<file path="src/rtl/axi_apb_pkg.sv">
// Shared types for the AXI-Lite to APB bridge family.
// Provides the AXI response codes and the bridge FSM state encoding.
package axi_apb_pkg;

    typedef logic [1:0] resp_t;

    localparam resp_t RESP_OKAY   = 2'b00;
    localparam resp_t RESP_SLVERR = 2'b10;
    localparam resp_t RESP_DECERR = 2'b11;

    typedef enum logic [1:0] {
        IDLE   = 2'd0,
        SETUP  = 2'd1,
        ACCESS = 2'd2,
        RESP   = 2'd3
    } bridge_state_t;

endpackage

</file>
<file path="src/rtl/apb_addr_decode.sv">
// Combinational address decoder: maps a system address onto one of
// NUM_SLAVES equally sized APB windows starting at BASE_ADDR.
// Ports:
//   addr   - full system address
//   hit    - address falls inside one of the slave windows
//   idx    - slave index of the window (valid when hit)
//   offset - address offset inside the window, upper bits zero
module apb_addr_decode #(
    parameter int unsigned        ADDR_W     = 32,
    parameter int unsigned        NUM_SLAVES = 4,
    parameter int unsigned        SLV_ADDR_W = 12,
    parameter logic [ADDR_W-1:0]  BASE_ADDR  = 32'h1000_0000,
    parameter int unsigned        IDX_W      = (NUM_SLAVES > 1) ? $clog2(NUM_SLAVES) : 1
) (
    input  logic [ADDR_W-1:0] addr,
    output logic              hit,
    output logic [IDX_W-1:0]  idx,
    output logic [ADDR_W-1:0] offset
);

    logic [ADDR_W-1:0] rel;
    logic [ADDR_W-1:0] win;

    // Window number relative to the base; only meaningful when addr >= base.
    always_comb begin
        rel    = addr - BASE_ADDR;
        win    = rel >> SLV_ADDR_W;
        hit    = (addr >= BASE_ADDR) && (win < ADDR_W'(NUM_SLAVES));
        idx    = IDX_W'(win);
        offset = ADDR_W'(addr[SLV_ADDR_W-1:0]);
    end

endmodule

</file>
<file path="src/rtl/axi_lite_apb_bridge_mux.sv">
// AXI-Lite slave to multi-slave APB master bridge with read/write
// round-robin arbitration and an ACCESS-phase timeout watchdog.
// Ports:
//   aclk, areset_n            - clock, async active-low reset
//   s_aw*/s_w*/s_b*           - AXI-Lite write address/data/response
//   s_ar*/s_r*                - AXI-Lite read address/data
//   m_paddr..m_pstrb, m_psel  - APB request (psel one-hot per slave)
//   m_prdata/m_pready/m_pslverr - APB responses, one lane per slave
module axi_lite_apb_bridge_mux
    import axi_apb_pkg::*;
#(
    parameter int unsigned       ADDR_W     = 32,
    parameter int unsigned       DATA_W     = 32,
    parameter int unsigned       NUM_SLAVES = 4,
    parameter int unsigned       SLV_ADDR_W = 12,
    parameter logic [ADDR_W-1:0] BASE_ADDR  = 32'h1000_0000,
    parameter int unsigned       TIMEOUT    = 255
) (
    input  logic                         aclk,
    input  logic                         areset_n,
    input  logic [ADDR_W-1:0]            s_awaddr,
    input  logic                         s_awvalid,
    output logic                         s_awready,
    input  logic [DATA_W-1:0]            s_wdata,
    input  logic [DATA_W/8-1:0]          s_wstrb,
    input  logic                         s_wvalid,
    output logic                         s_wready,
    output logic [1:0]                   s_bresp,
    output logic                         s_bvalid,
    input  logic                         s_bready,
    input  logic [ADDR_W-1:0]            s_araddr,
    input  logic                         s_arvalid,
    output logic                         s_arready,
    output logic [DATA_W-1:0]            s_rdata,
    output logic [1:0]                   s_rresp,
    output logic                         s_rvalid,
    input  logic                         s_rready,
    output logic [ADDR_W-1:0]            m_paddr,
    output logic [NUM_SLAVES-1:0]        m_psel,
    output logic                         m_penable,
    output logic                         m_pwrite,
    output logic [DATA_W-1:0]            m_pwdata,
    output logic [DATA_W/8-1:0]          m_pstrb,
    input  logic [NUM_SLAVES*DATA_W-1:0] m_prdata,
    input  logic [NUM_SLAVES-1:0]        m_pready,
    input  logic [NUM_SLAVES-1:0]        m_pslverr
);

    localparam int unsigned STRB_W = DATA_W / 8;
    localparam int unsigned IDX_W  = (NUM_SLAVES > 1) ? $clog2(NUM_SLAVES) : 1;
    localparam int unsigned CNT_W  = $clog2(TIMEOUT + 1);

    bridge_state_t         state, state_d;
    logic                  last_was_write, last_d;
    logic [IDX_W-1:0]      idx_q, idx_d;
    logic [CNT_W-1:0]      cnt, cnt_d;
    logic [ADDR_W-1:0]     paddr_d;
    logic [NUM_SLAVES-1:0] psel_d;
    logic                  penable_d, pwrite_d;
    logic [DATA_W-1:0]     pwdata_d, rdata_d;
    logic [STRB_W-1:0]     pstrb_d;
    logic                  bvalid_d, rvalid_d;
    logic [1:0]            bresp_d, rresp_d;

    logic                  grant_w, grant_r, is_write;
    logic                  done;
    resp_t                 done_resp;
    logic [DATA_W-1:0]     done_rdata;
    logic [ADDR_W-1:0]     dec_addr, dec_offset;
    logic                  dec_hit;
    logic [IDX_W-1:0]      dec_idx;
    logic [DATA_W-1:0]     prdata_sel;
    logic                  pready_sel, pslverr_sel;

    // A write needs AW and W together; on a tie the type not served last wins.
    assign grant_w   = (state == IDLE) && s_awvalid && s_wvalid && (!s_arvalid || !last_was_write);
    assign grant_r   = (state == IDLE) && s_arvalid && (!(s_awvalid && s_wvalid) || last_was_write);
    assign s_awready = grant_w;
    assign s_wready  = grant_w;
    assign s_arready = grant_r;
    assign dec_addr  = grant_w ? s_awaddr : s_araddr;
    assign is_write  = (state == IDLE) ? grant_w : m_pwrite;

    apb_addr_decode #(
        .ADDR_W     (ADDR_W),
        .NUM_SLAVES (NUM_SLAVES),
        .SLV_ADDR_W (SLV_ADDR_W),
        .BASE_ADDR  (BASE_ADDR),
        .IDX_W      (IDX_W)
    ) u_decode (
        .addr   (dec_addr),
        .hit    (dec_hit),
        .idx    (dec_idx),
        .offset (dec_offset)
    );

    // Response lane of the selected slave; other slaves are ignored.
    always_comb begin
        prdata_sel  = '0;
        pready_sel  = 1'b0;
        pslverr_sel = 1'b0;
        for (int unsigned k = 0; k < NUM_SLAVES; k++) begin
            if (idx_q == IDX_W'(k)) begin
                prdata_sel  = m_prdata[k*DATA_W +: DATA_W];
                pready_sel  = m_pready[k];
                pslverr_sel = m_pslverr[k];
            end
        end
    end

    // Next-state and next-output logic.
    always_comb begin
        state_d    = state;
        last_d     = last_was_write;
        idx_d      = idx_q;
        cnt_d      = cnt;
        paddr_d    = m_paddr;
        psel_d     = m_psel;
        penable_d  = m_penable;
        pwrite_d   = m_pwrite;
        pwdata_d   = m_pwdata;
        pstrb_d    = m_pstrb;
        bvalid_d   = s_bvalid;
        bresp_d    = s_bresp;
        rvalid_d   = s_rvalid;
        rresp_d    = s_rresp;
        rdata_d    = s_rdata;
        done       = 1'b0;
        done_resp  = RESP_OKAY;
        done_rdata = '0;

        unique case (state)
            IDLE: begin
                if (grant_w || grant_r) begin
                    last_d = grant_w;
                    if (dec_hit) begin
                        state_d  = SETUP;
                        idx_d    = dec_idx;
                        paddr_d  = dec_offset;
                        psel_d   = NUM_SLAVES'(1) << dec_idx;
                        pwrite_d = grant_w;
                        if (grant_w) begin
                            pwdata_d = s_wdata;
                            pstrb_d  = s_wstrb;
                        end else begin
                            pstrb_d  = '0;
                        end
                    end else begin
                        done      = 1'b1;
                        done_resp = RESP_DECERR;
                    end
                end
            end
            SETUP: begin
                state_d   = ACCESS;
                penable_d = 1'b1;
            end
            ACCESS: begin
                // PREADY takes priority over the watchdog in the last allowed cycle.
                if (pready_sel) begin
                    done       = 1'b1;
                    done_resp  = pslverr_sel ? RESP_SLVERR : RESP_OKAY;
                    done_rdata = prdata_sel;
                end else if (cnt == CNT_W'(TIMEOUT - 1)) begin
                    done      = 1'b1;
                    done_resp = RESP_SLVERR;
                end else begin
                    cnt_d = cnt + 1'b1;
                end
            end
            RESP: begin
                if ((s_bvalid && s_bready) || (s_rvalid && s_rready)) begin
                    state_d  = IDLE;
                    bvalid_d = 1'b0;
                    rvalid_d = 1'b0;
                end
            end
            default: state_d = IDLE;
        endcase

        if (done) begin
            state_d   = RESP;
            psel_d    = '0;
            penable_d = 1'b0;
            cnt_d     = '0;
            if (is_write) begin
                bvalid_d = 1'b1;
                bresp_d  = done_resp;
            end else begin
                rvalid_d = 1'b1;
                rresp_d  = done_resp;
                rdata_d  = done_rdata;
            end
        end
    end

    // State and registered outputs.
    always_ff @(posedge aclk or negedge areset_n) begin
        if (!areset_n) begin
            state          <= IDLE;
            last_was_write <= 1'b1;
            idx_q          <= '0;
            cnt            <= '0;
            m_paddr        <= '0;
            m_psel         <= '0;
            m_penable      <= 1'b0;
            m_pwrite       <= 1'b0;
            m_pwdata       <= '0;
            m_pstrb        <= '0;
            s_bvalid       <= 1'b0;
            s_bresp        <= RESP_OKAY;
            s_rvalid       <= 1'b0;
            s_rresp        <= RESP_OKAY;
            s_rdata        <= '0;
        end else begin
            state          <= state_d;
            last_was_write <= last_d;
            idx_q          <= idx_d;
            cnt            <= cnt_d;
            m_paddr        <= paddr_d;
            m_psel         <= psel_d;
            m_penable      <= penable_d;
            m_pwrite       <= pwrite_d;
            m_pwdata       <= pwdata_d;
            m_pstrb        <= pstrb_d;
            s_bvalid       <= bvalid_d;
            s_bresp        <= bresp_d;
            s_rvalid       <= rvalid_d;
            s_rresp        <= rresp_d;
            s_rdata        <= rdata_d;
        end
    end

endmodule
</file>
<file path="config.mk">
export PLATFORM = asap7
export DESIGN_NAME = axi_lite_apb_bridge_mux
export DESIGN_NICKNAME = d
export VERILOG_FILES = /design/src/rtl/axi_apb_pkg.sv /design/src/rtl/apb_addr_decode.sv /design/src/rtl/axi_lite_apb_bridge_mux.sv
export SDC_FILE = /design/constraint.sdc
export NUM_CORES = 1
export LEC_CHECK = 0
export ABC_AREA = 1
export BUFFER_PORTS_ARGS = -buffer_cell BUFx4_ASAP7_75t_R
export CAP_MARGIN = 0
export CORE_ASPECT_RATIO = 0.8
export CORE_MARGIN = 1
export CORE_UTILIZATION = 30
export CORNER = TC
export CTS_CLUSTER_DIAMETER = 5
export DETAILED_ROUTE_END_ITERATION = 8
export PLACE_DENSITY_LB_ADDON = 0.15
export SYNTH_ARGS = -nofsm -noshare
export SYNTH_HDL_FRONTEND = slang
export SYNTH_SLANG_ARGS = --single-unit
</file>
<file path="constraint.sdc">
# times in ps, capacitances in fF
create_clock -name aclk -period 440 [get_ports aclk]
set_input_delay 0 -clock aclk [delete_from_list [all_inputs] [get_ports aclk]]
set_output_delay 0 -clock aclk [all_outputs]
set_load 5 [all_outputs]
</file>
# After elaboration in Yosys (flattened, before gate mapping)
# Index checks and enable logic that the tools add are counted.
totals:
  register_bits: 105
  latch_bits: 0
  mem_bits_rw: 0
  romBits: 0
  input_bits: 243
  mem_count: 0
classes:
  add_sub_neg: 2
  n_mul: 0
  n_div: 0
  order_cmp: 2
  eq_ne: 12
  n_shift: 1
  n_mux: 51
  bitwise: 1
  n_reduce_logical: 32
op_table:
  columns: ["op", "count"]
  rows:
  - ["$mux 32", 7]
  - ["$ge 32x29->1 const B", 1]
  - ["$mux 8", 4]
  - ["$sub 32x29->32 const B", 1]
  - ["$mux 1", 23]
  - ["$lt 20x3->1 const B", 1]
  - ["$mux 4", 5]
  - ["$mux 2", 9]
  - ["$reduce_bool 2->1", 5]
  - ["$logic_and 1x1->1", 9]
  - ["$reduce_and 3->1", 3]
  - ["$add 8x1->8 const B", 1]
  - ["$eq 2x2->1 const B", 4]
  - ["$eq 8x8->1 const B", 1]
  - ["$reduce_and 4->1", 2]
  - ["$ne 3x3->1 const B", 2]
  - ["$pmux 2 s3", 1]
  - ["$reduce_and 2->1", 3]
  - ["$eq 2x1->1 const B", 2]
  - ["$logic_not 2->1", 2]
  - ["$logic_or 1x1->1", 4]
  - ["$ne 2x2->1 const B", 2]
  - ["$pmux 2 s2", 1]
  - ["$reduce_bool 4->1", 1]
  - ["5 further kinds", 7]

# Depth between registers and ports, before layout
# Gate-level depths: netlist (run 1).
depth:
  word_depth: 13
  mapped_depth: 11

# Modules after synthesis
# Synthesis (run 1) repeated with hierarchy kept, for this count alone.
hier_totals:
  hier_cells: 940
  hier_area_um2: 118.069
by_module_without_submodules:
  columns: ["mod", "n_inst", "cells_each", "area_each_um2"]
  rows:
  - ["axi_lite_apb_bridge_mux", 1, 887, 113.870]
  - ["apb_addr_decode", 1, 53, 4.199]

# Worst setup path after synthesis (run 1)
# OpenSTA, ideal clock, no wires.
synth_timing:
  path_kind: "register to register"
  from: "reg state[1]"
  to: "reg s_rdata[0]"
  setup_time_ps: 23.7
  arrival_ps: 346.2
  t_required_ps: 416.3
  path_slack_ps: 70.2
  path_stages_with_launch: 10
  n_path_buf: 1
  path_cell_list: "DFFASRHQNx1 -> NAND2x2 -> AOI211x1 -> NOR2x1 -> NAND2x1 -> NAND3x1 -> AOI21x1 -> BUFx6f -> NAND2x1 -> NAND2x1"
synth_via:
  elab_chain_cells: 12
  elab_cells_between_ends: 20
  cone_classes: "add/sub (1); order compare (2); eq/ne (1); mux (6); bitwise (1); reduce/logical (9)"
synth_rtl:
  columns: ["element", "line", "source"]
  rows:
  - ["from (decl)", "axi_lite_apb_bridge_mux.sv:53", "bridge_state_t state, state_d;"]
  - ["from (signal assigned)", "axi_lite_apb_bridge_mux.sv:216", "state <= state_d;"]
  - ["$logic_not 2->1 *", "axi_lite_apb_bridge_mux.sv:76", "assign grant_w = (state == IDLE) && s_awvalid && s_wvalid && (!s_arvalid || !last_was_write);"]
  - ["$logic_and 1x1->1 * (3 in a row)", "axi_lite_apb_bridge_mux.sv:76", null]
  - ["named net s_awready", "axi_lite_apb_bridge_mux.sv:23", "output logic s_awready,"]
  - ["$mux 32", "axi_lite_apb_bridge_mux.sv:81", "assign dec_addr = grant_w ? s_awaddr : s_araddr;"]
  - ["$sub 32x29->32", "apb_addr_decode.sv:26", "rel = addr - BASE_ADDR;"]
  - ["$lt 20x3->1", "apb_addr_decode.sv:28", "hit = (addr >= BASE_ADDR) && (win < ADDR_W'(NUM_SLAVES));"]
  - ["$logic_and 1x1->1", "apb_addr_decode.sv:28", null]
  - ["$mux 1", "axi_lite_apb_bridge_mux.sv:136", "if (dec_hit) begin"]
  - ["$mux 1", "axi_lite_apb_bridge_mux.sv:134", "if (grant_w || grant_r) begin"]
  - ["$pmux 1 s2", "axi_lite_apb_bridge_mux.sv:132", "unique case (state)"]
  - ["$reduce_and 2->1 (no line) *", null, null]
  - ["to (signal assigned)", "axi_lite_apb_bridge_mux.sv:230", "s_rdata <= rdata_d;"]
  - ["to (decl)", "axi_lite_apb_bridge_mux.sv:34", "output logic [DATA_W-1:0] s_rdata,"]
# Mark *: on every way through the listed nets, which the timed path passes. The rest lies on a longest branch.
# A chain may end at the register's enable or synchronous reset.

# Worst setup path in the final report (run 1)
layout_timing:
  from: "reg state[0]"
  to: "reg m_paddr[7]"
layout_via:
  elab_chain_cells: 9
  elab_cells_between_ends: 13
  cone_classes: "add/sub (1); order compare (2); mux (1); reduce/logical (9)"
layout_rtl:
  columns: ["element", "line", "source"]
  rows:
  - ["$logic_not 2->1 *", "axi_lite_apb_bridge_mux.sv:76, axi_lite_apb_bridge_mux.sv:77, axi_lite_apb_bridge_mux.sv:132", null]
  - ["$logic_and 1x1->1 (3 in a row)", "axi_lite_apb_bridge_mux.sv:76", null]
  - ["$mux 32", "axi_lite_apb_bridge_mux.sv:81", null]
  - ["$sub 32x29->32", "apb_addr_decode.sv:26", null]
  - ["$lt 20x3->1", "apb_addr_decode.sv:28", null]
  - ["$logic_and 1x1->1", "apb_addr_decode.sv:28", null]
  - ["$reduce_and 3->1 (no line)", null, null]
  - ["to (signal assigned)", "axi_lite_apb_bridge_mux.sv:220", "m_paddr <= paddr_d;"]
  - ["to (decl)", "axi_lite_apb_bridge_mux.sv:38", "output logic [ADDR_W-1:0] m_paddr,"]
# Mark *: on every way between the ends. The rest lies on a longest branch, timed or not.

==> Implementation_results.wiki, run 1 <==
{| class="wikitable"
! Metric !! Value
|-
| Crit. End Element || flip-flop
|-
| Starting utilization of the core area || 30.4%
|-
| Flip-flop and latch count after synthesis || 105
|-
| Synthesized-area fraction occupied by and/or/nand/nor cells || 22.7%
|-
| Post-detailed-route via-to-cell ratio || 6.12
|-
| Area share of xor/xnor cells in the synthesized design || 1.12%
|-
| Most frequently used cell type in the post-synthesis netlist || INVx1_ASAP7_75t_R
|-
| Result of the run || complete, no violations
|-
| Synthesized area per cell || 0.128 um2
|-
| Top cell type by total area after synthesis || DFFASRHQNx1_ASAP7_75t_R
|-
| I/O pin count || about 360
|-
| Filler cells || 1,886
|-
| Number of distinct library cells after synthesis || 28
|-
| Worst endpoint required time || 506 ps
|-
| Hold path startpoint || s_wvalid
|-
| Number of input and output port buffers inserted || around 340
|-
| Worst-path maximum fanout || 29
|-
| Reg-to-reg startpoint || state[0]$_DFFE_PN0P_
|-
| Net total in the final layout || approximately 1,700
|-
| Fin crit share || slightly above 90%
|-
| DRC Markers || 0
|-
| Post-synthesis instance total || 784
|-
| Detailed-placement wirelength estimate || roughly 2.3 mm
|-
| Ys Warns || 1
|-
| Setup TNS Final || 0 ps
|-
| Root buffer cell || BUFx4_ASAP7_75t_R
|-
| Area fraction of the dominant cell type after synthesis || about two fifths
|-
| TritonCTS clock tree || built
|-
| Violation count after the first detailed-route iteration || 130
|-
| Startpoint-to-endpoint class of the critical path || reg -> reg
|-
| Global placement routability congestion || 0.557
|-
| DP Cell Count || approximately 1,300
|-
| Utilization after layout || 49.0%
|-
| Maximum number of buffers from clock root to sink || 2
|-
| Maxcap violations || 0
|-
| Overall overflow remaining after global route || 0
|-
| Fraction of final layout cells sized beyond drive strength 1 || between 40 and 50%
|-
| Complex-gate fraction of the synthesized area || 26.2%
|-
| CTS H-Tree Depth || 3
|-
| Pwr dens || 6920 nW/um2
|-
| Final Max Tran Viols || 0
|-
| Area overhead of the layout relative to synthesis || 61.1%
|-
| Clock insertion delay at the later pin of the skew report || 70 ps
|-
| RSZ-0062 raised after global routing || no
|-
| Largest net degree at the start of global routing || 83
|-
| Total via count in the routed design || 9,806
|-
| Leading cell types by total area after synthesis || DFFASRHQNx1_ASAP7_75t_R (40%), NAND2x1_ASAP7_75t_R (9.2%), AO21x1_ASAP7_75t_R (8.3%), OAI21x1_ASAP7_75t_R (6.8%), NOR2x1_ASAP7_75t_R (6.4%)
|-
| Worst max-slew margin expressed relative to the limit || 40.5%
|-
| Number of core rows || 60
|-
| Worst IR Drop VDD || approximately 2.5 mV
|-
| Horizontal die dimension || 22.5 um
|-
| Leakage power summed over all cells || 141 nW
|-
| Post-synthesis instance area || 101 um2
|-
| Startpoint class of the critical path || flip-flop
|-
| Total routing usage reported by global routing || around a tenth
|-
| Post-synthesis share of cell area spent on full adders, half adders and majority gates || 0%
|-
| Most common flop cell mapped by yosys || DFFASRHQNx1_ASAP7_75t_R
|-
| Launching instance or port of the critical path || state[0]$_DFFE_PN0P_
|-
| Total clock sinks || 105
|-
| Average wire length per cell after detail routing || 2.00 um
|-
| Number of global-route vias before repair || 9,488
|-
| Min cycle time layout || 400 ps
|-
| First-pass GRT wire length || 4.93 mm
|-
| Tightest Hold Check Type || in -> reg
|-
| Area of the die || 413 um2
|-
| Detailed-routing wirelength on M2 || 1.19 mm
|-
| Number of optimization iterations in the first detailed-route pass || 3
|-
| Worst clock skew || 5.41 ps
|-
| Clock transition at the register clock pins on the worst setup and hold paths after CTS || around 32 ps
|-
| Number of nets still failing antenna checks after routing || 0
|-
| Routed wl M3 || between 1 and 1.5 mm
|-
| Highest attainable clock frequency || 2.50 GHz
|-
| Total clock buffers created by CTS || 9
|-
| Synth cell count leaders || INVx1_ASAP7_75t_R (119), NAND2x1_ASAP7_75t_R (106), DFFASRHQNx1_ASAP7_75t_R (105)
|-
| Post-synthesis sequential area ratio || 39.6%
|-
| Core outline area || approximately 330 um2
|-
| Number of hold-slack violations in the final timing report || 0
|-
| Data arrival at the endpoint of the critical path || 466 ps
|-
| Final Routed Wirelength || 3.21 mm
|-
| Die extent in y || 18.4 um
|-
| Transition at the pin with the smallest max-transition slack || 190 ps
|-
| Routed length on M4 || ~290 um
|-
| Count of non-filler cells in the finished layout || 1,603
|-
| Largest family of logic cells by synthesized area || compound AO/OA/AOI/OAI gates
|-
| Proportion of register bits with asynchronous set or reset after synthesis || 100%
|-
| Antenna Diode Count || 0
|-
| Number of setup violations in the final report || 0
|}
==> cells by family (layout without fill, tap and decap cells) <==
family,after synthesis,after routing
AND/OR/NAND/NOR,247,247
AO/OA/AOI/OAI,237,237
flip-flops,105,105
buffers and inverters,186,762
XOR/XNOR,7,7
other,2,125
==> final cells by class <==
cell class                      instances  area [um2]  share of cell area (%)
Clock inverter                          7       0.671                   0.414
Tie cell                              125        5.47                    3.38
Sequential cell                       105        39.8                    24.6
Timing Repair Buffer                  626        55.9                    34.6
Clock buffer                            9       0.919                   0.567
Multi-Input combinational cell        491        50.3                    31.1
Inverter                              120        5.28                    3.26
Tap cell                              120        3.50                    2.16
==> cells in the final DEF, fill, tap and decap left out, types with 4 or more instances in the layout <==
cell	count
OAI22x1_ASAP7_75t_R	28
NAND2x1_ASAP7_75t_R	106
BUFx2_ASAP7_75t_R	270
OA21x2_ASAP7_75t_R	6
INVx5_ASAP7_75t_R	4
NOR2x1_ASAP7_75t_R	74
AND2x2_ASAP7_75t_R	7
AO21x1_ASAP7_75t_R	94
AOI21x1_ASAP7_75t_R	4
AO22x1_ASAP7_75t_R	43
BUFx4_ASAP7_75t_R	346
TIELOx1_ASAP7_75t_R	20
TIEHIx1_ASAP7_75t_R	105
DFFASRHQNx1_ASAP7_75t_R	105
BUFx3_ASAP7_75t_R	16
OAI21x1_ASAP7_75t_R	59
XOR2x2_ASAP7_75t_R	6
INVx1_ASAP7_75t_R	118
NAND3x1_ASAP7_75t_R	10
AND3x1_ASAP7_75t_R	39
==> registers in the layout (all words and copies together) (netlist names), 4 cells and up <==
register	count
m_paddr	12
cnt	8
m_psel	4
m_pwdata	32
m_pstrb	4
s_rdata	32
==> metrics by stage <==
| stage | total power, W | cell area (um2) | hold WS, ps | setup WS, ps |
|---|---|---|---|---|
| after global routing | 0.00117 | 162 | 1.43 | 20.1 |
| after floorplan | 0.000744 | 106 | -26.7 | 70.2 |
| after CTS | 0.00113 | 162 | -0.409 | 39.9 |
| final | 0.00112 | 162 | 5.09 | 39.5 |
| after global placement | 0.000940 | 140 | 33.3 | 65.2 |
| after detailed placement | 0.000942 | 140 | 33.5 | 56.3 |
==> what timing repair did <==
| action | CTS | global route |
|---|---|---|
| setup buffers | 0 | 0 |
| hold buffers | 267 | 4 |
| hold endpoints to repair | 167 | 4 |
==> layer usage <==
layer | vias up | share of wire, % | global-route usage [%]
M1 | 3794 | - | -
M2 | 5147 | 37 | 20.5
M3 | 598 | 45 | 17.8
M4 | 267 | 9.1 | 3.37
M5 | 0 | 8.7 | 4.70
M6 | 0 | 0 | 0
M7 | - | 0 | 0
==> worst max-delay path, cell delays in order (launching register included) <==
cell                     delay (ps)
DFFASRHQNx1_ASAP7_75t_R          91
NAND2x2_ASAP7_75t_R              33
NOR2x2_ASAP7_75t_R               34
NAND2x2_ASAP7_75t_R              27
NAND2x1_ASAP7_75t_R              25
INVx1_ASAP7_75t_R                39
AO21x1_ASAP7_75t_R               42
BUFx6f_ASAP7_75t_R               37
NOR2x1_ASAP7_75t_R               16
BUFx2_ASAP7_75t_R                21
AO21x1_ASAP7_75t_R               21
==> where the power goes <==
group          leakage (nW)  total [W]  switching, W  internal, W
Combinational           124   0.000660      0.000393     0.000267
Sequential             15.4   0.000308     0.0000265     0.000281
Clock                  1.89   0.000152      0.000106    0.0000465
Total                   141    0.00112      0.000525     0.000594
==> path summary, 6_finish.rpt <==
| path | endpoint | slack, ps | cells past startpoint |
|---|---|---|---|
| max in group asynchronous | s_rdata[22]$_DFFE_PN0P_ | 349 | 6 |
| min in group asynchronous | last_was_write$_DFFE_PN1P_ | 6 | 6 |
| max | m_paddr[7]$_DFFE_PN0P_ | 40 | 10 |
| max reg2reg | m_paddr[7]$_DFFE_PN0P_ | 40 | 10 |
| min reg2reg | s_bresp[0]$_DFFE_PN0P_ | 56 | 1 |
| min | last_was_write$_DFFE_PN1P_ | 5 | 4 |
Note: power is estimated with default switching activity, not from simulation.
==> run 2: changes to the inputs <==
- ABC_AREA: 1 -> default
==> Implementation_results.wiki, run 2 <==
{| class="wikitable"
! Metric !! Value
|-
| Fraction of final layout cells sized beyond drive strength 1 || 50.4% (+5.1 points)
|-
| Startpoint class of the critical path || flip-flop
|-
| Clock transition at the register clock pins on the worst setup and hold paths after CTS || 33 ps (about the same)
|-
| Pwr dens || 7100 nW/um2 (+2.7%)
|-
| Worst IR Drop VDD || 2.53 mV (+0.68%)
|-
| Post-synthesis instance total || 805 (+2.7%)
|-
| Most frequently used cell type in the post-synthesis netlist || INVx1_ASAP7_75t_R
|-
| Clock insertion delay at the later pin of the skew report || 69 ps (about the same)
|-
| Post-synthesis sequential area ratio || 40.7% (+1.1 points)
|-
| Filler cells || 1,739 (-7.8%)
|-
| Tightest Hold Check Type || in -> reg
|-
| Utilization after layout || 47.1% (-1.8 points)
|-
| Transition at the pin with the smallest max-transition slack || 288 ps (+97.4 ps)
|-
| Antenna Diode Count || 0 (unchanged)
|-
| Pre-CTS worst setup slack || 44.8 ps (-11.5 ps)
|-
| Detailed-placement wirelength estimate || 2.15 mm (-7.9%)
|-
| Setup TNS Final || 0 ps (unchanged)
|-
| Starting utilization of the core area || 30.5% (+0.080 points)
|-
| Root buffer cell || BUFx4_ASAP7_75t_R
|-
| Synthesized area per cell || 0.121 um2 (-5.3%)
|-
| Proportion of register bits with asynchronous set or reset after synthesis || 100% (unchanged)
|-
| Setup ws final || 21.0 ps (-18.5 ps)
|-
| Synthesized-area fraction occupied by and/or/nand/nor cells || 22.7% (-0.067 points)
|-
| Final Max Tran Viols || 0 (unchanged)
|-
| Die extent in y || 18.1 um (-1.2%)
|-
| TritonCTS clock tree || built
|-
| Area of the die || 403 um2 (-2.5%)
|-
| Maximum number of buffers from clock root to sink || 2 (unchanged)
|-
| Result of the run || complete, no violations
|-
| Flip-flop and latch count after synthesis || 105 (unchanged)
|-
| Ys Warns || 1 (unchanged)
|-
| Overall overflow remaining after global route || 0 (unchanged)
|-
| Global placement routability congestion || 0.545 (-2.2%)
|-
| Violation count after the first detailed-route iteration || 230 (+77%)
|-
| Total clock sinks || 105 (unchanged)
|-
| RSZ-0062 raised after global routing || no
|-
| Largest net degree at the start of global routing || 99 (+19%)
|-
| Leakage power summed over all cells || 134 nW (-5.2%)
|-
| Min cycle time layout || 419 ps (+18.5 ps)
|-
| Number of global-route vias before repair || 9,241 (-2.6%)
|-
| Area fraction of the dominant cell type after synthesis || 40.7% (+1.1 points)
|-
| Leading cell types by total area after synthesis || DFFASRHQNx1_ASAP7_75t_R (41%), OA211x2_ASAP7_75t_R (8.0%), INVx1_ASAP7_75t_R (7.6%), NAND2x1_ASAP7_75t_R (6.4%), AO21x1_ASAP7_75t_R (5.4%)
|-
| Largest family of logic cells by synthesized area || compound AO/OA/AOI/OAI gates
|-
| Critical Path Most Common Cell || AO32x1_ASAP7_75t_R
|-
| Number of nets still failing antenna checks after routing || 0 (unchanged)
|-
| Post-detailed-route via-to-cell ratio || 6.05 (-1.1%)
|-
| Data arrival at the endpoint of the critical path || 484 ps (+18 ps)
|-
| First-pass GRT wire length || 4.53 mm (-8.1%)
|-
| Number of buffer and inverter stages on the critical path || 2 (-1)
|-
| Register-to-register setup slack || 21 ps (-18 ps)
|-
| Worst clock skew || 5.80 ps (+0.388 ps)
|-
| Core outline area || 321 um2 (-3.0%)
|-
| Number of optimization iterations in the first detailed-route pass || 4 (+1)
|-
| Area overhead of the layout relative to synthesis || 54.7%
|-
| Most common library cell in the layout ignoring fill and taps || BUFx4_ASAP7_75t_R
|-
| Most common flop cell mapped by yosys || DFFASRHQNx1_ASAP7_75t_R
|-
| Crit path max-delay cell type || DFFASRHQNx1_ASAP7_75t_R
|-
| Maximum single-stage delay on the critical path || 76 ps (-15 ps)
|-
| DRC Markers || 0 (unchanged)
|-
| Area share of xor/xnor cells in the synthesized design || 0.164% (-0.95 points)
|-
| Final Routed Wirelength || 2.94 mm (-8.4%)
|-
| Registers with the most flip-flops || m_pwdata (32), s_rdata (32), m_paddr (12)
|-
| Post-synthesis instance area || 97.8 um2 (-2.7%)
|-
| Top cell type by total area after synthesis || DFFASRHQNx1_ASAP7_75t_R
|-
| Crit. End Element || flip-flop
|-
| Startpoint-to-endpoint class of the critical path || reg -> reg
|-
| Maxcap violations || 0 (unchanged)
|-
| Total clock buffers created by CTS || 9 (unchanged)
|-
| Number of input and output port buffers inserted || 337 (unchanged)
|-
| Total routing usage reported by global routing || 8.79% (-0.59 points)
|-
| Total via count in the routed design || 9,181 (-6.4%)
|-
| Number of distinct library cells after synthesis || 31 (+11%)
|-
| Commonest cells after routing, fill and taps aside || BUFx4_ASAP7_75t_R (346), BUFx2_ASAP7_75t_R (172), INVx1_ASAP7_75t_R (171)
|-
| Synth cell count leaders || INVx1_ASAP7_75t_R (171), DFFASRHQNx1_ASAP7_75t_R (105), NAND2x1_ASAP7_75t_R (72)
|-
| Worst max-slew margin expressed relative to the limit || 10.0% (-30 points)
|-
| Complex-gate fraction of the synthesized area || 23.0% (-3.2 points)
|-
| Highest attainable clock frequency || 2.39 GHz (-4.4%)
|-
| Footprint of the multi-input gates || 44.8 um2 (-11%)
|-
| CTS H-Tree Depth || 3 (unchanged)
|-
| Worst-path maximum fanout || 33 (+14%)
|-
| Number of hold-slack violations in the final timing report || 0 (unchanged)
|-
| Horizontal die dimension || 22.2 um (-1.2%)
|-
| Area of all sequential standard cells || 39.8 um2 (unchanged)
|-
| Quantity of hold-fixing buffers added after cts || 161 (-40%)
|-
| Net total in the final layout || 1,638 (-4.8%)
|-
| Fin crit share || 95.2% (+4.2 points)
|-
| Number of core rows || 59 (-1.7%)
|-
| Average wire length per cell after detail routing || 1.94 um (-3.2%)
|-
| Family with the most delay on the worst path || simple AND/OR/NAND/NOR gates
|-
| Number of setup violations in the final report || 0 (unchanged)
|-
| Post-CTS Setup Repair Bufs || 0 (unchanged)
|-
| Post-synthesis share of cell area spent on full adders, half adders and majority gates || 0% (unchanged)
|-
| Worst endpoint required time || 505 ps (about the same)
|-
| Worst path cell trace || OR4x1 -> OR5x1 -> OAI21x1 -> AO32x1 -> BUFx3 -> NOR2x2 -> AO32x1 -> BUFx2
|-
| I/O pin count || 358 (unchanged)
|}
run 2: power breakdown:
group / switching, W / leakage [nW] / internal (W) / total (W)
sequential: 0.0000448 / 16.3 / 0.000297 / 0.000342
combinational: 0.000305 / 115 / 0.000273 / 0.000578
clock: 0.000101 / 1.97 / 0.0000536 / 0.000155
run 2: worst paths after layout:
kind,from,endpoint,cells after the start
max in group asynchronous,areset_n,s_rdata[13]$_DFFE_PN0P_,7
min in group asynchronous,areset_n,last_was_write$_DFFE_PN1P_,7
hold reg to reg,s_rdata[28]$_DFFE_PN0P_,s_rdata[28]$_DFFE_PN0P_,1
setup / recovery,cnt[6]$_DFFE_PN0P_,m_psel[2]$_DFFE_PN0P_,8
setup reg to reg,cnt[6]$_DFFE_PN0P_,m_psel[2]$_DFFE_PN0P_,8
hold / removal,s_awvalid,last_was_write$_DFFE_PN1P_,5
run 2: layout make-up:
cell class                 instances  share of cell area, %
inverter                         172                   4.98
sequential                       105                   26.3
timing repair buffer             525                   32.1
clock buffer                      11                  0.771
multi-input combinational        457                   29.6
clock inverter                     5                  0.318
tie                              125                   3.61
tap                              118                   2.27
run 2: cells by family (layout without fill, tap and decap cells):
logic type,after synthesis,count (layout)
AO/OA/AOI/OAI,207,207
AND/OR/NAND/NOR,249,249
other,2,125
XOR/XNOR,1,1
flip-flops,105,105
buffers and inverters,241,713
run 2: layer usage:
metal  vias to the layer above  global-route usage [%]  wire (um)
M7                           -                       0          0
M6                           0                       0          0
M5                           0                    3.73        217
M4                         233                    4.61        330
M3                         548                    16.7       1310
M2                        4754                    18.4       1080
M1                        3646                       -          -
run 2: worst min-delay path, stage by stage:
cell,delay [ps]
BUFx4_ASAP7_75t_R,22
AND4x1_ASAP7_75t_R,18
OAI21x1_ASAP7_75t_R,12
BUFx3_ASAP7_75t_R,28
NAND2x1_ASAP7_75t_R,12
run 2: through the flow:
stage | power [W] | hold WS (ps) | area, um2 | cells
final | 0.00107 | 3.84 | 151 | 1518
after global routing | 0.00112 | -0.299 | 151 | 1518
after CTS | 0.00108 | 0.0577 | 150 | 1507
after detailed placement | 0.000910 | 32.5 | 137 | 1330
after global placement | 0.000909 | 32.3 | 137 | 1330
after floorplan | 0.000716 | -26.7 | 103 | 928
==> run 3: changes to the inputs <==
==> constraint.sdc (replaced) <==
# times in ps, capacitances in fF
create_clock -name aclk -period 440 [get_ports aclk]
set_input_delay 44 -clock aclk [delete_from_list [all_inputs] [get_ports aclk]]
set_output_delay 44 -clock aclk [all_outputs]
set_load 5 [all_outputs]
==> Implementation_results.wiki, run 3 (synthesis gave the netlist of run 2 again) <==
{| class="wikitable"
! Metric !! Value
|-
| Total clock sinks || 105 (unchanged)
|-
| Average wire length per cell after detail routing || 2.01 um (+3.8%)
|-
| Number of core rows || 59 (unchanged)
|-
| Horizontal die dimension || 22.2 um (unchanged)
|-
| Post-route standard cell area excluding fillers || 142 um2 (-6.0%)
|-
| DRC Markers || 0 (unchanged)
|-
| Worst-path maximum fanout || 16 (-52%)
|-
| Post-CTS Setup Repair Bufs || 0 (unchanged)
|-
| Number of global-route vias before repair || 8,310 (-10%)
|-
| Antenna Diode Count || 0 (unchanged)
|-
| Number of input and output port buffers inserted || 337 (unchanged)
|-
| Worst hold slack || -4.17 ps (-8.01 ps)
|-
| Tightest Hold Check Type || in -> async
|-
| Worst max-slew margin expressed relative to the limit || 23.5% (+13 points)
|-
| Transition at the pin with the smallest max-transition slack || 245 ps (-43.1 ps)
|-
| Clock transition at the register clock pins on the worst setup and hold paths after CTS || 33 ps (about the same)
|-
| Final Max Tran Viols || 0 (unchanged)
|-
| Detailed-placement wirelength estimate || 2.16 mm (+0.60%)
|-
| Fin crit share || 86.3% (-8.9 points)
|-
| Setup TNS Final || 0 ps (unchanged)
|-
| Clock insertion delay at the later pin of the skew report || 71 ps (about the same)
|-
| Number of setup violations in the final report || 0 (unchanged)
|-
| Violations in the final reports || negative hold slack
|-
| Filler cells || 1,739 (unchanged)
|-
| Violation count after the first detailed-route iteration || 247 (+7.4%)
|-
| Total clock buffers created by CTS || 9 (unchanged)
|-
| Global placement routability congestion || 0.555 (+1.9%)
|-
| Most common library cell in the layout ignoring fill and taps || BUFx4_ASAP7_75t_R
|-
| Core outline area || 321 um2 (unchanged)
|-
| Commonest cells after routing, fill and taps aside || BUFx4_ASAP7_75t_R (346), INVx1_ASAP7_75t_R (171), DFFASRHQNx1_ASAP7_75t_R (105), TIEHIx1_ASAP7_75t_R (105), NAND2x1_ASAP7_75t_R (72)
|-
| Area overhead of the layout relative to synthesis || 45.4%
|-
| Post-detailed-route via-to-cell ratio || 6.24 (+3.1%)
|-
| Worst r2r path cells || 7 (-1)
|-
| Die extent in y || 18.1 um (unchanged)
|-
| Net total in the final layout || 1,504 (-8.2%)
|-
| Leakage power summed over all cells || 122 nW (-8.6%)
|-
| TritonCTS clock tree || built
|-
| Startpoint class of the critical path || flip-flop
|-
| Area of all sequential standard cells || 39.8 um2 (unchanged)
|-
| Root buffer cell || BUFx4_ASAP7_75t_R
|-
| Result of the run || finished, violations left
|-
| Starting utilization of the core area || 30.5% (unchanged)
|-
| Total placed instance area || 137 um2 (+0.13%)
|-
| CTS H-Tree Depth || 3 (unchanged)
|-
| Startpoint-to-endpoint class of the critical path || reg -> out
|-
| Worst endpoint required time || 396 ps (-109 ps)
|-
| Fraction of final layout cells sized beyond drive strength 1 || 45.1% (-5.3 points)
|-
| I/O pin count || 358 (unchanged)
|-
| Maximum number of buffers from clock root to sink || 2 (unchanged)
|-
| Largest net degree at the start of global routing || 99 (unchanged)
|-
| Number of optimization iterations in the first detailed-route pass || 4 (unchanged)
|-
| Crit. End Element || output pin
|-
| Maxcap violations || 0 (unchanged)
|-
| Overall overflow remaining after global route || 0 (unchanged)
|-
| RSZ-0062 raised after global routing || no
|-
| Number of nets still failing antenna checks after routing || 0 (unchanged)
|-
| Total routing usage reported by global routing || 8.29% (-0.50 points)
|-
| Min cycle time layout || 380 ps (-39.3 ps)
|-
| Pwr dens || 7450 nW/um2 (+4.9%)
|-
| Data arrival at the endpoint of the critical path || 336 ps (-148 ps)
|-
| Worst IR Drop VDD || 2.62 mV (+3.4%)
|-
| First-pass GRT wire length || 4.24 mm (-6.4%)
|-
| Worst clock skew || 5.91 ps (+0.108 ps)
|-
| Highest attainable clock frequency || 2.63 GHz (+10%)
|-
| Number of hold-slack violations in the final timing report || 1 (+1)
|-
| Total via count in the routed design || 8,632 (-6.0%)
|-
| Area of the die || 403 um2 (unchanged)
|-
| Registers with the most flip-flops || m_pwdata (32), s_rdata (32), m_paddr (12)
|-
| Final Routed Wirelength || 2.78 mm (-5.4%)
|-
| Footprint of the multi-input gates || 44.8 um2 (unchanged)
|}
run 3: cell count changes in the layout (fill, tap and decap cells not counted):
cell / before / now
BUFx2_ASAP7_75t_R: 172 / 40
BUFx8_ASAP7_75t_R: 2 / 0
BUFx3_ASAP7_75t_R: 14 / 11
INVx4_ASAP7_75t_R: 1 / 0
BUFx6f_ASAP7_75t_R: 2 / 5
CKINVDCx5p33_ASAP7_75t_R: 0 / 3
INVx5_ASAP7_75t_R: 2 / 1
INVx3_ASAP7_75t_R: 1 / 0
run 3: final timing paths:
check,from,end,slack (ps)
min,areset_n,m_paddr[7]$_DFFE_PN0P_,-4
max in group asynchronous,areset_n,s_bresp[0]$_DFFE_PN0P_,320
min reg2reg,s_rdata[19]$_DFFE_PN0P_,s_rdata[19]$_DFFE_PN0P_,56
max reg2reg,cnt[6]$_DFFE_PN0P_,s_rdata[18]$_DFFE_PN0P_,63
max,state[1]$_DFFE_PN0P_,s_arready,60
min in group aclk,s_awaddr[13],m_psel[0]$_DFFE_PN0P_,9
run 3: stage by stage:
step / cells / hold WS, ps / utilization, % / power [W] / worst slack [ps]
after floorplan: 928 / 17.3 / - / 0.000716 / 89.0
after global placement: 1330 / 58.0 / 42.7 / 0.000909 / 57.8
after detailed placement: 1330 / 57.8 / 42.7 / 0.000913 / 54.7
after CTS: 1384 / 5.20 / 44.3 / 0.00107 / 54.8
after global routing: 1384 / 1.34 / 44.3 / 0.00110 / 44.5
final: 1384 / -4.17 / 44.3 / 0.00106 / 60.4
run 3: final cells by class:
type	count	share of cell area [%]
clock buffers	11	0.749
clock inverters	5	0.831
inverters	172	5.30
multi-input cells	457	31.5
flip-flops and latches	105	28.0
well taps	118	2.42
tie cells	125	3.85
repair buffers	391	27.3
run 3: layer usage:
metal  GRT usage (%)  up-vias  wire length (um)
M1                 -     3378                 -
M2              17.9     4459              1010
M3              15.0      552              1210
M4              4.91      243               351
M5              3.37        0               209
M6                 0        0                 0
M7                 0        -                 0
run 3: timing repair:
| item | CTS | global route |
|---|---|---|
| endpoints found under the hold margin | 41 | 0 |
| hold buffers | 38 | 0 |
| gates resized for setup | 0 | 0 |
run 3: where the power goes:
group / leakage [nW] / switching, W / internal (W)
Combinational: 104 / 0.000300 / 0.000261
Clock: 1.92 / 0.000105 / 0.0000499
Sequential: 16.3 / 0.0000457 / 0.000297
run 3: critical path, stage by stage (launching register included):
cell                     delay (ps)
DFFASRHQNx1_ASAP7_75t_R          75
AND4x1_ASAP7_75t_R               39
OAI21x1_ASAP7_75t_R              21
BUFx3_ASAP7_75t_R                36
OA21x2_ASAP7_75t_R               36
AND2x2_ASAP7_75t_R               27
BUFx4_ASAP7_75t_R                30
